==> src/rtl/dehaze_frame_ctrl.sv <==
// Frame controller for the dehaze transmission pipeline: streams one IMG_W x IMG_H frame
// into the pipe, optionally inserts line blanking, then drains and counts pipeline outputs.
module dehaze_frame_ctrl #(
  parameter int IMG_W    = 512,
  parameter int IMG_H    = 512,
  parameter int H_BLANK  = 0,
  parameter int DRAIN_TO = 4096
) (
  input  logic        clk,
  input  logic        rst_n,
  input  logic        start,
  input  logic [23:0] src_pixel,
  input  logic        src_valid,
  output logic        src_ready,
  output logic [23:0] pipe_pixel,
  output logic        pipe_valid,
  input  logic        pipe_out_valid,
  output logic        sof,
  output logic        eol,
  output logic        busy,
  output logic        frame_done,
  output logic        err_timeout,
  output logic        err_overflow,
  output logic [19:0] in_count,
  output logic [19:0] out_count
);

  localparam int CW = (IMG_W > 1) ? $clog2(IMG_W) : 1;
  localparam int RW = (IMG_H > 1) ? $clog2(IMG_H) : 1;
  localparam int BW = (H_BLANK > 1) ? $clog2(H_BLANK) : 1;
  localparam int TW = $clog2(DRAIN_TO + 1);

  localparam logic [19:0]   TOTAL      = 20'(IMG_W * IMG_H);
  localparam logic [CW-1:0] COL_LAST   = CW'(IMG_W - 1);
  localparam logic [RW-1:0] ROW_LAST   = RW'(IMG_H - 1);
  localparam logic [BW-1:0] BLANK_LAST = BW'((H_BLANK > 0) ? H_BLANK - 1 : 0);
  localparam logic [TW-1:0] TO_LAST    = TW'(DRAIN_TO - 1);

  typedef enum logic [2:0] {
    IDLE,
    FEED,
    BLANK,
    DRAIN,
    DONE
  } state_t;

  state_t        state;
  state_t        state_nxt;
  logic [CW-1:0] col;
  logic [RW-1:0] row;
  logic [BW-1:0] blank_cnt;
  logic [TW-1:0] drain_tmr;

  logic xfer;
  logic last_col;
  logic last_pix;
  logic out_full;
  logic out_inc;
  logic out_hit;
  logic drain_to_hit;

  assign src_ready  = (state == FEED);
  assign busy       = (state != IDLE);
  assign frame_done = (state == DONE);

  assign xfer     = src_valid && (state == FEED);
  assign last_col = (col == COL_LAST);
  assign last_pix = last_col && (row == ROW_LAST);
  assign out_full = (out_count == TOTAL);
  assign out_inc  = pipe_out_valid && !out_full && (state inside {FEED, BLANK, DRAIN});
  // DONE follows the cycle in which the final expected output is counted.
  assign out_hit      = out_full || (out_inc && (out_count == TOTAL - 20'd1));
  assign drain_to_hit = !pipe_out_valid && (drain_tmr == TO_LAST);

  always_ff @(posedge clk or negedge rst_n) begin
    if (!rst_n) begin
      state <= IDLE;
    end else begin
      state <= state_nxt;
    end
  end

  always_comb begin
    // NOTE: next state defaults to the current state before the case so no path leaves it unassigned (no latch).
    state_nxt = state;
    unique case (state)
      IDLE:  if (start) state_nxt = FEED;
      FEED: begin
        if (xfer && last_pix) begin
          state_nxt = DRAIN;
        end else if (xfer && last_col && (H_BLANK > 0)) begin
          state_nxt = BLANK;
        end
      end
      BLANK: if (blank_cnt == BLANK_LAST) state_nxt = FEED;
      DRAIN: if (out_hit || drain_to_hit) state_nxt = DONE;
      DONE:  state_nxt = IDLE;
      default: state_nxt = IDLE;
    endcase
  end

  // NOTE: non-blocking assignments so every register samples the pre-edge values of its peers.
  always_ff @(posedge clk or negedge rst_n) begin
    if (!rst_n) begin
      pipe_pixel   <= '0;
      pipe_valid   <= 1'b0;
      sof          <= 1'b0;
      eol          <= 1'b0;
      in_count     <= '0;
      out_count    <= '0;
      col          <= '0;
      row          <= '0;
      err_timeout  <= 1'b0;
      err_overflow <= 1'b0;
    end else begin
      pipe_valid <= xfer;
      sof        <= xfer && (in_count == 20'd0);
      eol        <= xfer && last_col;
      if (xfer) pipe_pixel <= src_pixel;

      if (state == IDLE && start) begin
        in_count     <= '0;
        out_count    <= '0;
        col          <= '0;
        row          <= '0;
        err_timeout  <= 1'b0;
        err_overflow <= 1'b0;
      end else begin
        if (xfer) begin
          in_count <= in_count + 20'd1;
          if (last_col) begin
            col <= '0;
            row <= row + RW'(1);
          end else begin
            col <= col + CW'(1);
          end
        end
        if (out_inc) out_count <= out_count + 20'd1;
        // Counts are frozen in IDLE, so a stray strobe there is not an overflow of this frame.
        if (pipe_out_valid && out_full && state != IDLE) err_overflow <= 1'b1;
        if (state == DRAIN && drain_to_hit && !out_hit) err_timeout <= 1'b1;
      end
    end
  end

  // Both timers sit at zero outside their state, which doubles as the clear-on-entry.
  always_ff @(posedge clk or negedge rst_n) begin
    if (!rst_n) begin
      blank_cnt <= '0;
      drain_tmr <= '0;
    end else begin
      blank_cnt <= (state == BLANK) ? blank_cnt + BW'(1) : '0;
      drain_tmr <= (state == DRAIN && !pipe_out_valid) ? drain_tmr + TW'(1) : '0;
    end
  end

endmodule

==> config.mk <==
export PLATFORM = asap7
export DESIGN_NAME = dehaze_frame_ctrl
export DESIGN_NICKNAME = d
export VERILOG_FILES = /design/src/rtl/dehaze_frame_ctrl.sv
export SDC_FILE = /design/constraint.sdc
export NUM_CORES = 1
export LEC_CHECK = 0
export BUFFER_PORTS_ARGS = -buffer_cell BUFx2_ASAP7_75t_R
export CAP_MARGIN = 15
export CORE_ASPECT_RATIO = 2
export CORE_MARGIN = 1.2
export CORE_UTILIZATION = 50
export CORNER = BC
export DETAILED_ROUTE_END_ITERATION = 10
export PLACE_DENSITY = 0.7
export SLEW_MARGIN = 20
export SYNTH_ARGS = -nofsm -noshare
export SYNTH_HDL_FRONTEND = slang
export SYNTH_SLANG_ARGS = --single-unit
export TNS_END_PERCENT = 5
==> constraint.sdc <==
# times in ps, capacitances in fF
create_clock -name clk -period 340 [get_ports clk]
set_clock_uncertainty 20 [all_clocks]
set_input_delay 34 -clock clk [delete_from_list [all_inputs] [get_ports clk]]
set_output_delay 34 -clock clk [all_outputs]
set_load 0.5 [all_outputs]
==> asap7_excerpts/config.mk <==
# From asap7/config.mk (excerpt)
# The design's config.mk overrides what is set with ?=.
export DONT_USE_CELLS          = *x1p*_ASAP7* *xp*_ASAP7*
export DONT_USE_CELLS          += SDF* ICG*
export PLACE_DENSITY ?= 0.60
export MIN_ROUTING_LAYER       ?= M2
export MIN_CLK_ROUTING_LAYER   ?= M4
export MAX_ROUTING_LAYER       ?= M7
==> asap7_excerpts/tech.lef <==
# From asap7/lef/asap7_tech_1x_201209.lef (excerpt)
LAYER M2
  TYPE ROUTING ;
  DIRECTION HORIZONTAL ;
  WIDTH 0.018 ;
  PITCH 0.045 0.036 ;
END M2
LAYER M3
  TYPE ROUTING ;
  DIRECTION VERTICAL ;
  PITCH 0.036 ;
  WIDTH 0.018 ;
END M3
LAYER M4
  TYPE ROUTING ;
  DIRECTION HORIZONTAL ;
  PITCH 0.048 ;
  WIDTH 0.024 ;
END M4
LAYER M5
  TYPE ROUTING ;
  DIRECTION VERTICAL ;
  PITCH 0.048 ;
  WIDTH 0.024 ;
END M5
LAYER M6
  TYPE ROUTING ;
  DIRECTION HORIZONTAL ;
  PITCH 0.064 ;
  WIDTH 0.032 ;
END M6
LAYER M7
  TYPE ROUTING ;
  DIRECTION VERTICAL ;
  PITCH 0.064 ;
  WIDTH 0.032 ;
  TYPE ROUTING ;
  DIRECTION VERTICAL ;
END M7
# From asap7/lef/asap7sc7p5t_28_R_1x_220121a.lef (excerpt)
SITE asap7sc7p5t
  CLASS CORE ;
  SIZE 0.054 BY 0.270 ;
END asap7sc7p5t
==> asap7_excerpts/setRC.tcl <==
# From asap7/setRC.tcl (excerpt)
# Resistance in kohm and capacitance in fF, per um of wire. Final timing uses extracted values instead.
set_layer_rc -layer M2 -resistance 4.62311E-02 -capacitance 1.84542E-01
set_layer_rc -layer M3 -resistance 3.63251E-02 -capacitance 1.53955E-01
set_layer_rc -layer M4 -resistance 2.03083E-02 -capacitance 1.89434E-01
set_layer_rc -layer M5 -resistance 1.93005E-02 -capacitance 1.71593E-01
set_layer_rc -layer M6 -resistance 1.18619E-02 -capacitance 1.76146E-01
set_layer_rc -layer M7 -resistance 1.25311E-02 -capacitance 1.47030E-01
set_wire_rc -signal -resistance 3.23151E-02 -capacitance 1.73323E-01
set_wire_rc -clock -resistance 5.13971E-02 -capacitance 1.44549E-01
==> asap7_excerpts/cells.lib <==
/* Parts of the Liberty data used for synthesis and timing (excerpt, values as in the source). It
   holds, for a selection of cell families, the type with the most total area after synthesis (run
   1). Some cells of the worst setup path after layout (run 1) are included. Delay tables are given
   for some arcs of that path, cut to the rows and columns near its slews and loads. Of an arc's
   conditions, only those that set its delay on the path are kept. The other tables are samples, cut
   to their first index points. Units and nominal conditions, the same in each file, are given once.
   Everything else is left out. */
/* asap7/lib/NLDM/asap7sc7p5t_INVBUF_RVT_FF_nldm_220122.lib.gz */
library (asap7sc7p5t_INVBUF_RVT_FF_nldm_211120) {
  delay_model : table_lookup;
  capacitive_load_unit (1,ff);
  leakage_power_unit : "1pW";
  time_unit : "1ps";
  voltage_unit : "1V";
  nom_temperature : 0;
  nom_voltage : 0.77;
  operating_conditions (PVT_0P77V_0C) {
    process : 1;
    temperature : 0;
    voltage : 0.77;
  }
  cell (INVx1_ASAP7_75t_R) {
    area : 0.04374;
    leakage_power () {
      value : 32.6162;
    }
    pin (Y) {
      direction : output;
      function : "!A";
      max_capacitance : 46.08;
    }
    pin (A) {
      direction : input;
      capacitance : 0.683716;
      rise_capacitance : 0.683678;
      fall_capacitance : 0.683716;
    }
  }
}
/* asap7/lib/NLDM/asap7sc7p5t_OA_RVT_FF_nldm_211120.lib.gz */
library (asap7sc7p5t_OA_RVT_FF_nldm_211120) {
  lu_table_template (delay_template_7x7_x1) {
    variable_1 : input_net_transition;
    variable_2 : total_output_net_capacitance;
  }
  cell (OA211x2_ASAP7_75t_R) {
    area : 0.11664;
    pin (Y) {
      direction : output;
      function : "(A1 * B * C) + (A2 * B * C)";
      max_capacitance : 92.16;
      timing () {
        related_pin : "B";
        timing_sense : positive_unate;
        timing_type : combinational;
        when : "(A1 * !A2 * C)";
        cell_rise (delay_template_7x7_x1) {
          index_1 ("10, 20, 40");
          index_2 ("1.44, 2.88");
          values ( \
            "21.0047, 23.8775", \
            "23.1398, 26.0131", \
            "26.4805, 29.3783" \
          );
        }
      }
    }
    pin (A1) {
      direction : input;
      capacitance : 0.541166;
      rise_capacitance : 0.536639;
      fall_capacitance : 0.541166;
    }
    pin (A2) {
      direction : input;
      capacitance : 0.570419;
      rise_capacitance : 0.570067;
      fall_capacitance : 0.570419;
    }
    pin (B) {
      direction : input;
      capacitance : 0.437017;
      rise_capacitance : 0.437017;
      fall_capacitance : 0.430291;
    }
    pin (C) {
      direction : input;
      capacitance : 0.447261;
      rise_capacitance : 0.447261;
      fall_capacitance : 0.439142;
    }
  }
  cell (OAI21x1_ASAP7_75t_R) {
    area : 0.11664;
    pin (Y) {
      direction : output;
      function : "(!A1 * !A2) + (!B)";
      max_capacitance : 46.08;
      timing () {
        related_pin : "A2";
        timing_sense : negative_unate;
        timing_type : combinational;
        cell_rise (delay_template_7x7_x1) {
          index_1 ("40, 80");
          index_2 ("0.72, 1.44");
          values ( \
            "13.2696, 15.9262", \
            "17.2274, 20.5181" \
          );
        }
      }
    }
    pin (A1) {
      direction : input;
      capacitance : 1.23921;
      rise_capacitance : 1.23921;
      fall_capacitance : 1.22492;
    }
    pin (A2) {
      direction : input;
      capacitance : 1.07892;
      rise_capacitance : 1.07761;
      fall_capacitance : 1.07892;
    }
    pin (B) {
      direction : input;
      capacitance : 1.37889;
      rise_capacitance : 1.37827;
      fall_capacitance : 1.37889;
    }
  }
}
/* asap7/lib/NLDM/asap7sc7p5t_SIMPLE_RVT_FF_nldm_211120.lib.gz */
library (asap7sc7p5t_SIMPLE_RVT_FF_nldm_250407) {
  lu_table_template (delay_template_7x7) {
    variable_1 : input_net_transition;
    variable_2 : total_output_net_capacitance;
  }
  power_lut_template (power_template_7x7) {
    variable_1 : input_transition_time;
    variable_2 : total_output_net_capacitance;
  }
  cell (AND2x2_ASAP7_75t_R) {
    area : 0.08748;
    cell_leakage_power : 91.3895;
    leakage_power () {
      value : 91.3895;
    }
    pin (Y) {
      direction : output;
      function : "(A * B)";
      max_capacitance : 92.16;
      internal_power () {
        related_pin : "B";
        rise_power (power_template_7x7) {
          index_1 ("5, 10");
          index_2 ("1.44, 2.88");
          values ( \
            "0.577474, 0.596758", \
            "0.568742, 0.585598" \
          );
        }
      }
    }
    pin (A) {
      direction : input;
      capacitance : 0.565527;
      rise_capacitance : 0.565527;
      fall_capacitance : 0.554236;
    }
    pin (B) {
      direction : input;
      capacitance : 0.577011;
      rise_capacitance : 0.576139;
      fall_capacitance : 0.577011;
    }
  }
  cell (OR3x1_ASAP7_75t_R) {
    area : 0.08748;
    pin (Y) {
      direction : output;
      function : "(A) + (B) + (C)";
      max_capacitance : 46.08;
      timing () {
        related_pin : "A";
        timing_sense : positive_unate;
        timing_type : combinational;
        cell_fall (delay_template_7x7) {
          index_1 ("40, 80");
          index_2 ("1.44, 2.88");
          values ( \
            "29.1725, 33.542", \
            "35.8486, 40.2492" \
          );
        }
      }
    }
    pin (A) {
      direction : input;
      capacitance : 0.653695;
      rise_capacitance : 0.653695;
      fall_capacitance : 0.652467;
    }
    pin (B) {
      direction : input;
      capacitance : 0.613187;
      rise_capacitance : 0.60146;
      fall_capacitance : 0.613187;
    }
    pin (C) {
      direction : input;
      capacitance : 0.646268;
      rise_capacitance : 0.633163;
      fall_capacitance : 0.646268;
    }
  }
  cell (OR4x1_ASAP7_75t_R) {
    area : 0.10206;
    pin (Y) {
      direction : output;
      function : "(A) + (B) + (C) + (D)";
      max_capacitance : 46.08;
      timing () {
        related_pin : "D";
        timing_sense : positive_unate;
        timing_type : combinational;
        cell_fall (delay_template_7x7) {
          index_1 ("40, 80");
          index_2 ("2.88, 5.76, 11.52");
          values ( \
            "37.8695, 45.8455, 59.9948", \
            "41.473, 49.6212, 63.9987" \
          );
        }
      }
    }
    pin (A) {
      direction : input;
      capacitance : 0.65693;
      rise_capacitance : 0.65693;
      fall_capacitance : 0.65538;
    }
    pin (B) {
      direction : input;
      capacitance : 0.613645;
      rise_capacitance : 0.602144;
      fall_capacitance : 0.613645;
    }
    pin (C) {
      direction : input;
      capacitance : 0.612334;
      rise_capacitance : 0.599666;
      fall_capacitance : 0.612334;
    }
    pin (D) {
      direction : input;
      capacitance : 0.630443;
      rise_capacitance : 0.61667;
      fall_capacitance : 0.630443;
    }
  }
}
/* asap7/lib/NLDM/asap7sc7p5t_SEQ_RVT_FF_nldm_220123.lib */
library (asap7sc7p5t_SEQ_RVT_FF_nldm_220123) {
  lu_table_template (delay_template_7x7) {
    variable_1 : input_net_transition;
    variable_2 : total_output_net_capacitance;
  }
  power_lut_template (passive_power_template_7x1) {
    variable_1 : input_transition_time;
  }
  cell (DFFASRHQNx1_ASAP7_75t_R) {
    area : 0.37908;
    leakage_power () {
      value : 190.671;
    }
    pin (QN) {
      direction : output;
      function : "IQN";
      max_capacitance : 46.08;
      timing () {
        related_pin : "CLK";
        timing_sense : non_unate;
        timing_type : rising_edge;
        cell_fall (delay_template_7x7) {
          index_1 ("20, 40");
          index_2 ("5.76, 11.52");
          values ( \
            "60.73, 76.2625", \
            "64.8754, 80.4174" \
          );
        }
      }
    }
    pin (CLK) {
      direction : input;
      capacitance : 0.503152;
      rise_capacitance : 0.503152;
      fall_capacitance : 0.502958;
      internal_power () {
        when : "(!D * !RESETN * !SETN * !QN)";
        rise_power (passive_power_template_7x1) {
          index_1 ("5, 10, 20");
          values ( \
            "0.3345, 0.32966, 0.324972" \
          );
        }
      }
    }
    pin (D) {
      direction : input;
      capacitance : 0.623429;
      rise_capacitance : 0.623429;
      fall_capacitance : 0.620511;
    }
    pin (RESETN) {
      direction : input;
      capacitance : 0.802909;
      rise_capacitance : 0.802909;
      fall_capacitance : 0.800303;
    }
    pin (SETN) {
      direction : input;
      capacitance : 1.16446;
      rise_capacitance : 1.16211;
      fall_capacitance : 1.16446;
    }
    ff (IQN,IQNN) {
      clear : "!SETN";
      clocked_on : "CLK";
      next_state : "!D";
      preset : "!RESETN";
    }
  }
}
# The excerpt's cells in the synthesized netlist (run 1)
[synth_cells_by_type] lib_cell="DFFASRHQNx1" count=104 total_area_um2=39.424
[synth_cells_by_type] lib_cell="AND2x2" count=47 total_area_um2=4.112
[synth_cells_by_type] lib_cell="INVx1" count=81 total_area_um2=3.543
[synth_cells_by_type] lib_cell="OAI21x1" count=29 total_area_um2=3.383
[synth_cells_by_type] lib_cell="OR3x1" count=26 total_area_um2=2.274
[synth_cells_by_type] lib_cell="OR4x1" count=21 total_area_um2=2.143
[synth_cells_by_type] lib_cell="OA211x2" count=9 total_area_um2=1.050
[synth_cells_by_type] lib_cell="other types (26)" count=201 total_area_um2=20.252
[synth_cells_by_type] lib_cell="all cells" count=518 total_area_um2=76.180

# Worst setup path after layout (run 1), arc by arc
# Extracted parasitics: loads include the wires, and delays are computed at the effective capacitance, not at the whole load.
[layout_launch] path_type="reg2reg" launch_clock_arrival_ps=48.2
[layout_path_arcs] lib_cell="DFFASRHQNx1" pins="CLK -> QN" edge_in_out="rise -> fall" wire_delay_in_ps=0.0 in_slew_ps=23.1 load_fF=6.36 arc_delay_ps=62.7
[layout_path_arcs] lib_cell="OR3x1" pins="A -> Y" edge_in_out="fall -> fall" wire_delay_in_ps=0.6 in_slew_ps=44.8 load_fF=2.68 arc_delay_ps=33.6
[layout_path_arcs] lib_cell="OR5x1" pins="D -> Y" edge_in_out="fall -> fall" wire_delay_in_ps=0.2 in_slew_ps=19.3 load_fF=6.42 arc_delay_ps=51.6
[layout_path_arcs] lib_cell="OR4x1" pins="D -> Y" edge_in_out="fall -> fall" wire_delay_in_ps=0.8 in_slew_ps=41.5 load_fF=7.59 arc_delay_ps=49.5
[layout_path_arcs] lib_cell="OAI21x1" pins="A2 -> Y" edge_in_out="fall -> rise" wire_delay_in_ps=2.0 in_slew_ps=47.2 load_fF=0.51 arc_delay_ps=13.2
[layout_path_arcs] lib_cell="OA211x2" pins="B -> Y" edge_in_out="rise -> rise" wire_delay_in_ps=0.0 in_slew_ps=15.1 load_fF=0.80 arc_delay_ps=20.8
[layout_capture] arrival_time_ps=283.3 required_time_ps=358.5 path_slack_ps=75.2

==> impl_metrics.py, run 1 <==
metrics = {
    "outcome": {
        "status": "complete, no violations",
    },
    "place": {
        "port_buffers": 100,
        "dp_hpwl_microns": 1058,
        "gp_congestion": 0.5207,
        "dp_cells": 831,
    },
    "run": {
        "timing.max_cap.violations": 0,
    },
    "synthesis": {
        "synth_compound_area_frac": 0.1137,
        "synth_area_sq_um": 76.18,
        "yosys.area.top_type": "DFFASRHQNx1",
        "netlist_top_cells_area": "DFFASRHQNx1 52%, AND2x2 5.4%, INVx1 4.7%, OAI21x1 4.4%, AND3x1 4.4%",
        "synthTopCellsByCount": "104 x DFFASRHQNx1, 81 x INVx1, 47 x AND2x2",
        "seq_area_frac_synth": 0.5175,
        "ys_warn_count": 1,
        "avgSynthCellArea_sq_um": 0.1471,
        "synth.top_cell.area_share": 0.5175,
        "synth_fa_ha_area_frac": 0,
        "synthArstFlopShare": 1.000,
        "synth-xor-area-share": 0.03636,
        "synth-seq-cells": 104,
        "synthCells": 518,
        "yosys.area_share.simple": 0.2601,
        "post-synth-top-count-cell": "DFFASRHQNx1",
        "synthDistinctLibCells": 33,
        "synth_comb_area_leader": "simple AND/OR/NAND/NOR gates",
        "synth_ff_type": "DFFASRHQNx1",
    },
    "cells_and_area": {
        "nets": 799,
        "layout-drive-gt1-share": 0.3471,
        "final_cells": 903,
        "diodes": 0,
        "syn_to_final_growth_pct": 26.62,
    },
    "routing": {
        "wl_per_cell_microns": 1.618,
        "wirelength_microns": 1461,
        "ant_nets": 0,
        "drc": 0,
        "drtIter0Drc": 241,
        "viasPerCell": 6.133,
        "vias": 5538,
        "dr.pass1.iters": 3,
    },
    "sta": {
        "drv_slew": 0,
        "setup_viol": 0,
        "fin_crit_ps": 264.8,
        "relSlewSlack": 0.7331,
        "period_share": 0.7787,
        "tns_ps": 0,
        "finalHoldViolations": 0,
        "worstMarginPinSlew_ps": 85.41,
        "rsz0062_at_grt": "no",
        "fmax_ghz": 3.777,
    },
    "setup_path": {
        "crit_type": "reg2reg",
        "crit_fanout": 7,
        "cp-start-kind": "register",
        "cp-end-kind": "register",
        "cp.arrival_ps": 283,
        "required_ps": 359,
    },
    "floorplan": {
        "rows": 64,
        "ios": 101,
        "dieArea_sq_um": 221.0,
        "die_h_microns": 19.86,
        "die_width_microns": 11.13,
        "core_sq_um": 149.3,
        "start_util": 0.5103,
    },
    "cts": {
        "clk_path_buf_depth": 2,
        "cts_tree": "done",
        "htreeDepth": 3,
        "numCtsBuffers": 9,
        "insertion_delay_ps": 51,
        "postCtsSetupBuffers": 0,
        "clockRootBuffer": "BUFx4",
        "cts.reportedPaths.clkPinSlew_ps": 23,
        "clock-sinks": 104,
    },
    "global_routing": {
        "grt_pass1_wl_microns": 2440,
        "grt_usage": 0.08381,
        "grt_pass1_vias": 5298,
        "grt_max_degree": 39,
        "overflow": 0,
    },
    "power": {
        "vdd_drop_max_v": 0.003149,
        "powerDensity_nw_per_um2": 11590,
        "leakagePower_uw": 0.04459,
        "power_uw": 1118,
    },
    "min_path": {
        "holdCritPathClass": "in2async",
    },
}
==> worst max-delay path, stage by stage (launching register included) <==
cell	delay (ps)
DFFASRHQNx1	63
OR3x1	34
OR5x1	52
OR4x1	49
OAI21x1	13
OA211x2	21
==> repair_timing <==
| item | 4_1_cts | 5_1_grt |
|---|---|---|
| endpoints found under the hold margin | 65 | 0 |
| gates resized for setup | 0 | 0 |
| hold buffers | 56 | 0 |
==> cell usage in the layout, fill, tap and decap left out, drive strengths merged, types with 2 or more instances in the layout <==
cell type and count:
XNOR2 9, AND2 48, AND4 10, BUF 173
AO21 30, NOR3 2, NAND2 26, AOI21 2
OR3 27, NOR2 5, AND3 38, OR4 21
OA211 9, AND5 6, OR2 12, DFFASRHQN 104
INV 85, OA21 5, OR5 15, OAI21 29
XOR2 8, TIEHI 104
==> layer usage <==
layer	share of wire	routed length, microns	vias to the layer above	global-route usage
M5	0.046	67	0	0.02726
M2	0.35	506	3037	0.1846
M1	-	-	2136	-
M3	0.53	776	293	0.1772
M7	0	0	-	0
M6	0	0	0	0
M4	0.075	110	72	0.01950
==> cells by family after synthesis <==
logic type,Yosys count
other cells,1
compound gates,80
flops,104
xor+xnor,17
buf+inv,105
simple gates,211
==> registers in the layout, summed over array words and instances (netlist names), 3 cells and up <==
signal and count:
drain_tmr 13, col 9, state 3, out_count 20, in_count 20, row 9
pipe_pixel 24
==> report_power, final <==
group	total, uW	internal, uW	switching, uW	leakage (uW)
logic	312	186	125	0.0317
registers	549	447	102	0.0116
clock network	257	98.0	159	0.00131
==> stage by stage <==
step | utilization | worst slack [ps] | hold slack [ps] | cell area (sq um)
CTS | 0.6461 | 73.84 | 6.099 | 96.46
detailed placement | 0.6061 | 78.42 | 20.31 | 90.48
finish | 0.6461 | 75.23 | 6.324 | 96.46
global route | 0.6461 | 66.09 | 6.364 | 96.46
floorplan | - | 93.36 | -2.904 | 80.69
global placement | 0.6061 | 79.86 | 19.65 | 90.48
==> layout make-up <==
cell class	instances	area, sq um
repair buffers	162	12.07
clock buffers	11	1.225
clock inverters	5	0.6707
flip-flops and latches	104	39.42
tie cells	104	4.549
inverters	81	3.543
fillers	831	52.84
multi-input cells	308	31.24
well taps	128	3.732
==> path summary, 6_finish.rpt <==
kind	cells after the start	slack, ps	to	from
min in group clk	4	8	err_overflow	pipe_out_valid
worst min register to register	1	21	col[8]	col[8]
worst min-delay path	4	6	drain_tmr[10]	rst_n
worst max-delay path	5	75	out_count[15]	out_count[0]
max in group asynchronous	5	231	pipe_pixel[5]	rst_n
worst max register to register	5	75	out_count[15]	out_count[0]
Power figures use the tool's default switching activity.
==> inputs of run 2 (changes only) <==
==> constraint.sdc (replaced) <==
# times in ps, capacitances in fF
create_clock -name clk -period 260 [get_ports clk]
set_clock_uncertainty 20 [all_clocks]
set_input_delay 26 -clock clk [delete_from_list [all_inputs] [get_ports clk]]
set_output_delay 26 -clock clk [all_outputs]
set_load 0.5 [all_outputs]
==> run 2 against run 1 <==
Compared with the run above:
- wire length increased by 3.0%
- die area unchanged
- cell area is 2.6% higher
- critical endpoint is now row[3]
- largest cell class unchanged
==> impl_metrics.py, run 2 (synthesized netlist as in run 1, its figures left out) <==
metrics = {
    "routing": {
        "m3_length_microns": 801,
        "wl_per_cell_microns": 1.618,
        "dr.pass1.iters": 2,
        "route.m4.wl_microns": 109,
        "vias": 5704,
        "wirelength_microns": 1505,
        "m2Wirelength_microns": 519,
        "drc": 0,
        "drtIter0Drc": 147,
        "ant_nets": 0,
        "viasPerCell": 6.133,
    },
    "floorplan": {
        "core_sq_um": 149.3,
        "die_width_microns": 11.13,
        "die_h_microns": 19.86,
        "start_util": 0.5103,
        "rows": 64,
        "ios": 101,
        "dieArea_sq_um": 221.0,
    },
    "global_routing": {
        "grt_pass1_wl_microns": 2480,
        "grt_usage": 0.08563,
        "overflow": 0,
        "grt_pass1_vias": 5520,
        "grt_max_degree": 28,
    },
    "setup_path": {
        "cp.arrival_ps": 263,
        "r2r-end": "row[3]",
        "crit_fanout": 11,
        "cp-end-kind": "register",
        "required_ps": 277,
        "ff2ff_setup_slack_ps": 14,
        "r2r_start": "state[1]",
        "reg2reg_depth": 5,
        "crit_type": "reg2reg",
        "cp-start-kind": "register",
    },
    "sta": {
        "worstMarginPinSlew_ps": 90.82,
        "drv_slew": 0,
        "fin_crit_ps": 245.9,
        "tns_ps": 0,
        "setup_viol": 0,
        "finalHoldViolations": 0,
        "period_share": 0.9457,
        "rsz0062_at_grt": "no",
        "hold_ws_ps": 1.742,
        "fmax_ghz": 4.067,
        "setup_slack_ps": 14.12,
        "relSlewSlack": 0.7162,
    },
    "cts": {
        "cts_tree": "done",
        "clk_path_buf_depth": 2,
        "insertion_delay_ps": 50,
        "clock-sinks": 104,
        "clockRootBuffer": "BUFx4",
        "cts.reportedPaths.clkPinSlew_ps": 21,
        "numCtsBuffers": 9,
        "postCtsSetupBuffers": 0,
        "cts_resized": 0,
        "htreeDepth": 3,
    },
    "power": {
        "powerDensity_nw_per_um2": 15500,
        "leakagePower_uw": 0.04759,
        "power_uw": 1533,
        "vdd_drop_max_v": 0.003729,
    },
    "cells_and_area": {
        "final_common_cell": "BUFx2",
        "syn_to_final_growth_pct": 29.86,
        "nets": 827,
        "n_fill_cell": 846,
        "final_cell_mix": "160 x BUFx2, 104 x DFFASRHQNx1, 104 x TIEHIx1",
        "largest_registers": "pipe_pixel x24, in_count x20, out_count x20",
        "top_register": "pipe_pixel",
        "final_cells": 930,
        "largest_reg_flops": 24,
        "register_area_sq_um": 39.42,
        "multiInputGateArea_sq_um": 31.24,
        "layout-drive-gt1-share": 0.3691,
        "diodes": 0,
    },
    "run": {
        "timing.max_cap.violations": 0,
    },
    "min_path": {
        "holdCritPathClass": "in2reg",
        "hold_start": "start",
        "hold_path_depth": 5,
        "min_to": "row[7]",
    },
    "place": {
        "port_buffers": 100,
        "dp_hpwl_microns": 1087,
        "gp_congestion": 0.5309,
        "post-place-ws_ps": 16.90,
        "dp_cells": 856,
    },
    "outcome": {
        "status": "complete, no violations",
    },
}
[run 2: cell type report]
class                      instances  share of cell area
clock inverter                     1           0.0008843
inverter                          81             0.03581
timing repair buffer             190              0.1469
sequential                       104              0.3985
clock buffer                      14             0.01828
multi-input combinational        308              0.3158
tap                              128             0.03773
tie                              104             0.04598
[run 2: critical path, cell delays in order (launching register included)]
cell,delay (ps)
DFFASRHQNx1,57
INVx1,23
OR4x1,54
OR5x1,40
XOR2x2,25
AND2x2,14
[run 2: metal layers]
layer  vias up  global-route usage  share of wire
M6           0                   0              0
M4          79             0.02533          0.072
M7           -                   0              0
M1        2191                   -              -
M2        3128              0.1808           0.34
M5           0             0.02726          0.049
M3         306              0.1834           0.53
[run 2: metrics by stage]
| stage | util | area [sq um] |
|---|---|---|
| 2_1_floorplan | - | 80.69 |
| 3_3_place_gp | 0.6211 | 92.73 |
| 3_5_place_dp | 0.6211 | 92.73 |
| 4_1_cts | 0.6616 | 98.78 |
| 5_1_grt | 0.6626 | 98.93 |
| 6_report | 0.6626 | 98.93 |
[run 2: worst max-delay path by stage]
stage,from,end,slack [ps],cells past startpoint
floorplan,col[0],row[3],13,6
global placement,state[1],row[3],19,5
detailed placement,state[1],in_count[7],17,6
CTS,state[1],row[3],13,5
global route,state[1],row[4],8,5
finish,state[1],row[3],14,5
[run 2: power by group]
part / internal, uW / switching (uW)
sequential: 585 / 103
combinational: 276 / 204
clock: 176 / 188
[run 2: timing repair]
item                                   4_1_cts  5_1_grt
setup endpoints to repair                    0        0
hold buffers                                57        2
endpoints found under the hold margin       64        2
==> inputs of run 3 (changes only) <==
--- a/config.mk
+++ b/config.mk
@@ -9,10 +9,10 @@
 export CAP_MARGIN = 15
 export CORE_ASPECT_RATIO = 2
 export CORE_MARGIN = 1.2
-export CORE_UTILIZATION = 50
+export CORE_UTILIZATION = 57
 export CORNER = BC
 export DETAILED_ROUTE_END_ITERATION = 10
-export PLACE_DENSITY = 0.7
+export PLACE_DENSITY = 0.78
 export SLEW_MARGIN = 20
 export SYNTH_ARGS = -nofsm -noshare
 export SYNTH_HDL_FRONTEND = slang
==> run 3 against run 2 <==
Compared with the run above:
- cell count is 1.4% lower
- count of clock-buffer cells in the layout decreased by 3
- sequential cell count unchanged
- cell area down 1.0%
- via count increased by 3.2%
- worst setup slack got worse by 3.7 ps
- wire length up 5.5%
- combinational power is 6.4% higher
- highest routed layer unchanged
==> impl_metrics.py, run 3 (synthesized netlist as in run 1, its figures left out) <==
metrics = {
    "outcome": {
        "status": "complete, no violations",
    },
    "sta": {
        "fin_crit_ps": 249.6,
        "setup_viol": 0,
        "rsz0062_at_grt": "no",
        "fmax_ghz": 4.007,
        "finalHoldViolations": 0,
        "tns_ps": 0,
        "drv_slew": 0,
        "period_share": 0.9600,
        "worstMarginPinSlew_ps": 77.25,
        "relSlewSlack": 0.7586,
    },
    "routing": {
        "dr.pass1.iters": 3,
        "ant_nets": 0,
        "wirelength_microns": 1588,
        "viasPerCell": 6.420,
        "drc": 0,
        "wl_per_cell_microns": 1.732,
        "vias": 5887,
        "drtIter0Drc": 110,
    },
    "cts": {
        "clock-sinks": 104,
        "cts_resized": 0,
        "cts_tree": "done",
        "numCtsBuffers": 9,
        "postCtsSetupBuffers": 0,
        "hold_buffers": 55,
        "clk_path_buf_depth": 2,
        "clockRootBuffer": "BUFx4",
        "htreeDepth": 3,
        "insertion_delay_ps": 51,
        "cts.reportedPaths.clkPinSlew_ps": 22,
    },
    "cells_and_area": {
        "fin_area_sq_um": 97.93,
        "final_cell_mix": "157 x BUFx2, 104 x DFFASRHQNx1, 104 x TIEHIx1",
        "diodes": 0,
        "largest_reg_flops": 24,
        "nets": 824,
        "final_common_cell": "BUFx2",
        "largest_registers": "pipe_pixel x24, in_count x20, out_count x20",
        "syn_to_final_growth_pct": 28.56,
        "top_register": "pipe_pixel",
        "layout-drive-gt1-share": 0.3667,
        "finish.utilization": 0.7590,
    },
    "global_routing": {
        "overflow": 0,
        "grt_pass1_vias": 5547,
        "grt_usage": 0.09814,
        "grt_pass1_wl_microns": 2561,
        "grt_max_degree": 34,
    },
    "place": {
        "place_area_sq_um": 92.32,
        "port_buffers": 100,
        "dp_hpwl_microns": 1159,
        "gp_congestion": 0.5347,
    },
    "setup_path": {
        "required_ps": 278,
        "crit_fanout": 11,
        "cp-start-kind": "register",
        "crit_type": "reg2reg",
        "cp.arrival_ps": 267,
        "cp-end-kind": "register",
    },
    "power": {
        "power_report.internal_total_uw": 987.6,
        "power.share.clock": 0.210,
        "powerDensity_nw_per_um2": 15350,
        "p_seq_frac": 0.450,
        "p_comb_frac": 0.340,
        "p_sw_uw": 516.1,
        "leakagePower_uw": 0.04670,
        "vdd_drop_max_v": 0.004245,
        "power_uw": 1504,
        "switching_share": 0.3432,
    },
    "floorplan": {
        "start_util": 0.5904,
        "rows": 59,
        "dieArea_sq_um": 198.2,
        "die_width_microns": 10.57,
        "ios": 101,
        "die_h_microns": 18.75,
        "core_sq_um": 129.0,
    },
    "min_path": {
        "holdCritPathClass": "in2reg",
    },
    "run": {
        "timing.max_cap.violations": 0,
    },
}
## run 3: layer usage
| layer | wire [microns] | vias up | GRT usage |
|---|---|---|---|
| M7 | 0 | - | 0 |
| M4 | 132 | 68 | 0.01737 |
| M2 | 518 | 3246 | 0.2011 |
| M3 | 878 | 389 | 0.2284 |
| M6 | 0 | 0 | 0 |
| M5 | 58 | 0 | 0.02632 |
| M1 | - | 2184 | - |
## run 3: final cells by class
class | count | area, sq um
clock buffer | 11 | 1.166
fill | 646 | 31.10
timing repair buffer | 187 | 14.20
tap | 118 | 3.441
multi-input combinational | 308 | 31.24
clock inverter | 4 | 0.3645
sequential | 104 | 39.42
tie | 104 | 4.549
inverter | 81 | 3.543
## run 3: through the flow
step / setup slack [ps] / cells / hold slack, ps
6_report: 10.41 / 917 / 1.270
3_5_place_dp: 13.01 / 846 / 19.38
4_1_cts: 11.11 / 916 / 0.2536
5_1_grt: 4.134 / 917 / 0.9155
2_1_floorplan: 13.36 / 621 / -10.90
3_3_place_gp: 16.41 / 846 / 18.67
## run 3: worst paths after layout
path / from / to / slack [ps] / cells after the start
setup / recovery: state[1] / row[3] / 10 / 5
hold reg to reg: col[8] / col[8] / 21 / 1
min in group asynchronous: rst_n / drain_tmr[0] / 10 / 5
max in group asynchronous: rst_n / in_count[8] / 180 / 5
setup reg to reg: state[1] / row[3] / 10 / 5
hold / removal: pipe_out_valid / err_overflow / 1 / 4
## run 3: power by group through the flow
stage | Clock, uW | Combinational (uW) | Sequential, uW
2_1_floorplan | 0 | 293 | 703
3_3_place_gp | 0 | 486 | 688
3_5_place_dp | 0 | 493 | 689
4_1_cts | 317 | 512 | 675
5_1_grt | 333 | 537 | 682
6_report | 315 | 512 | 676
## run 3: critical path, stage by stage (launching register included)
cell         delay, ps
DFFASRHQNx1         57
INVx1               23
OR4x1               55
OR5x1               41
XOR2x2              25
AND2x2              14
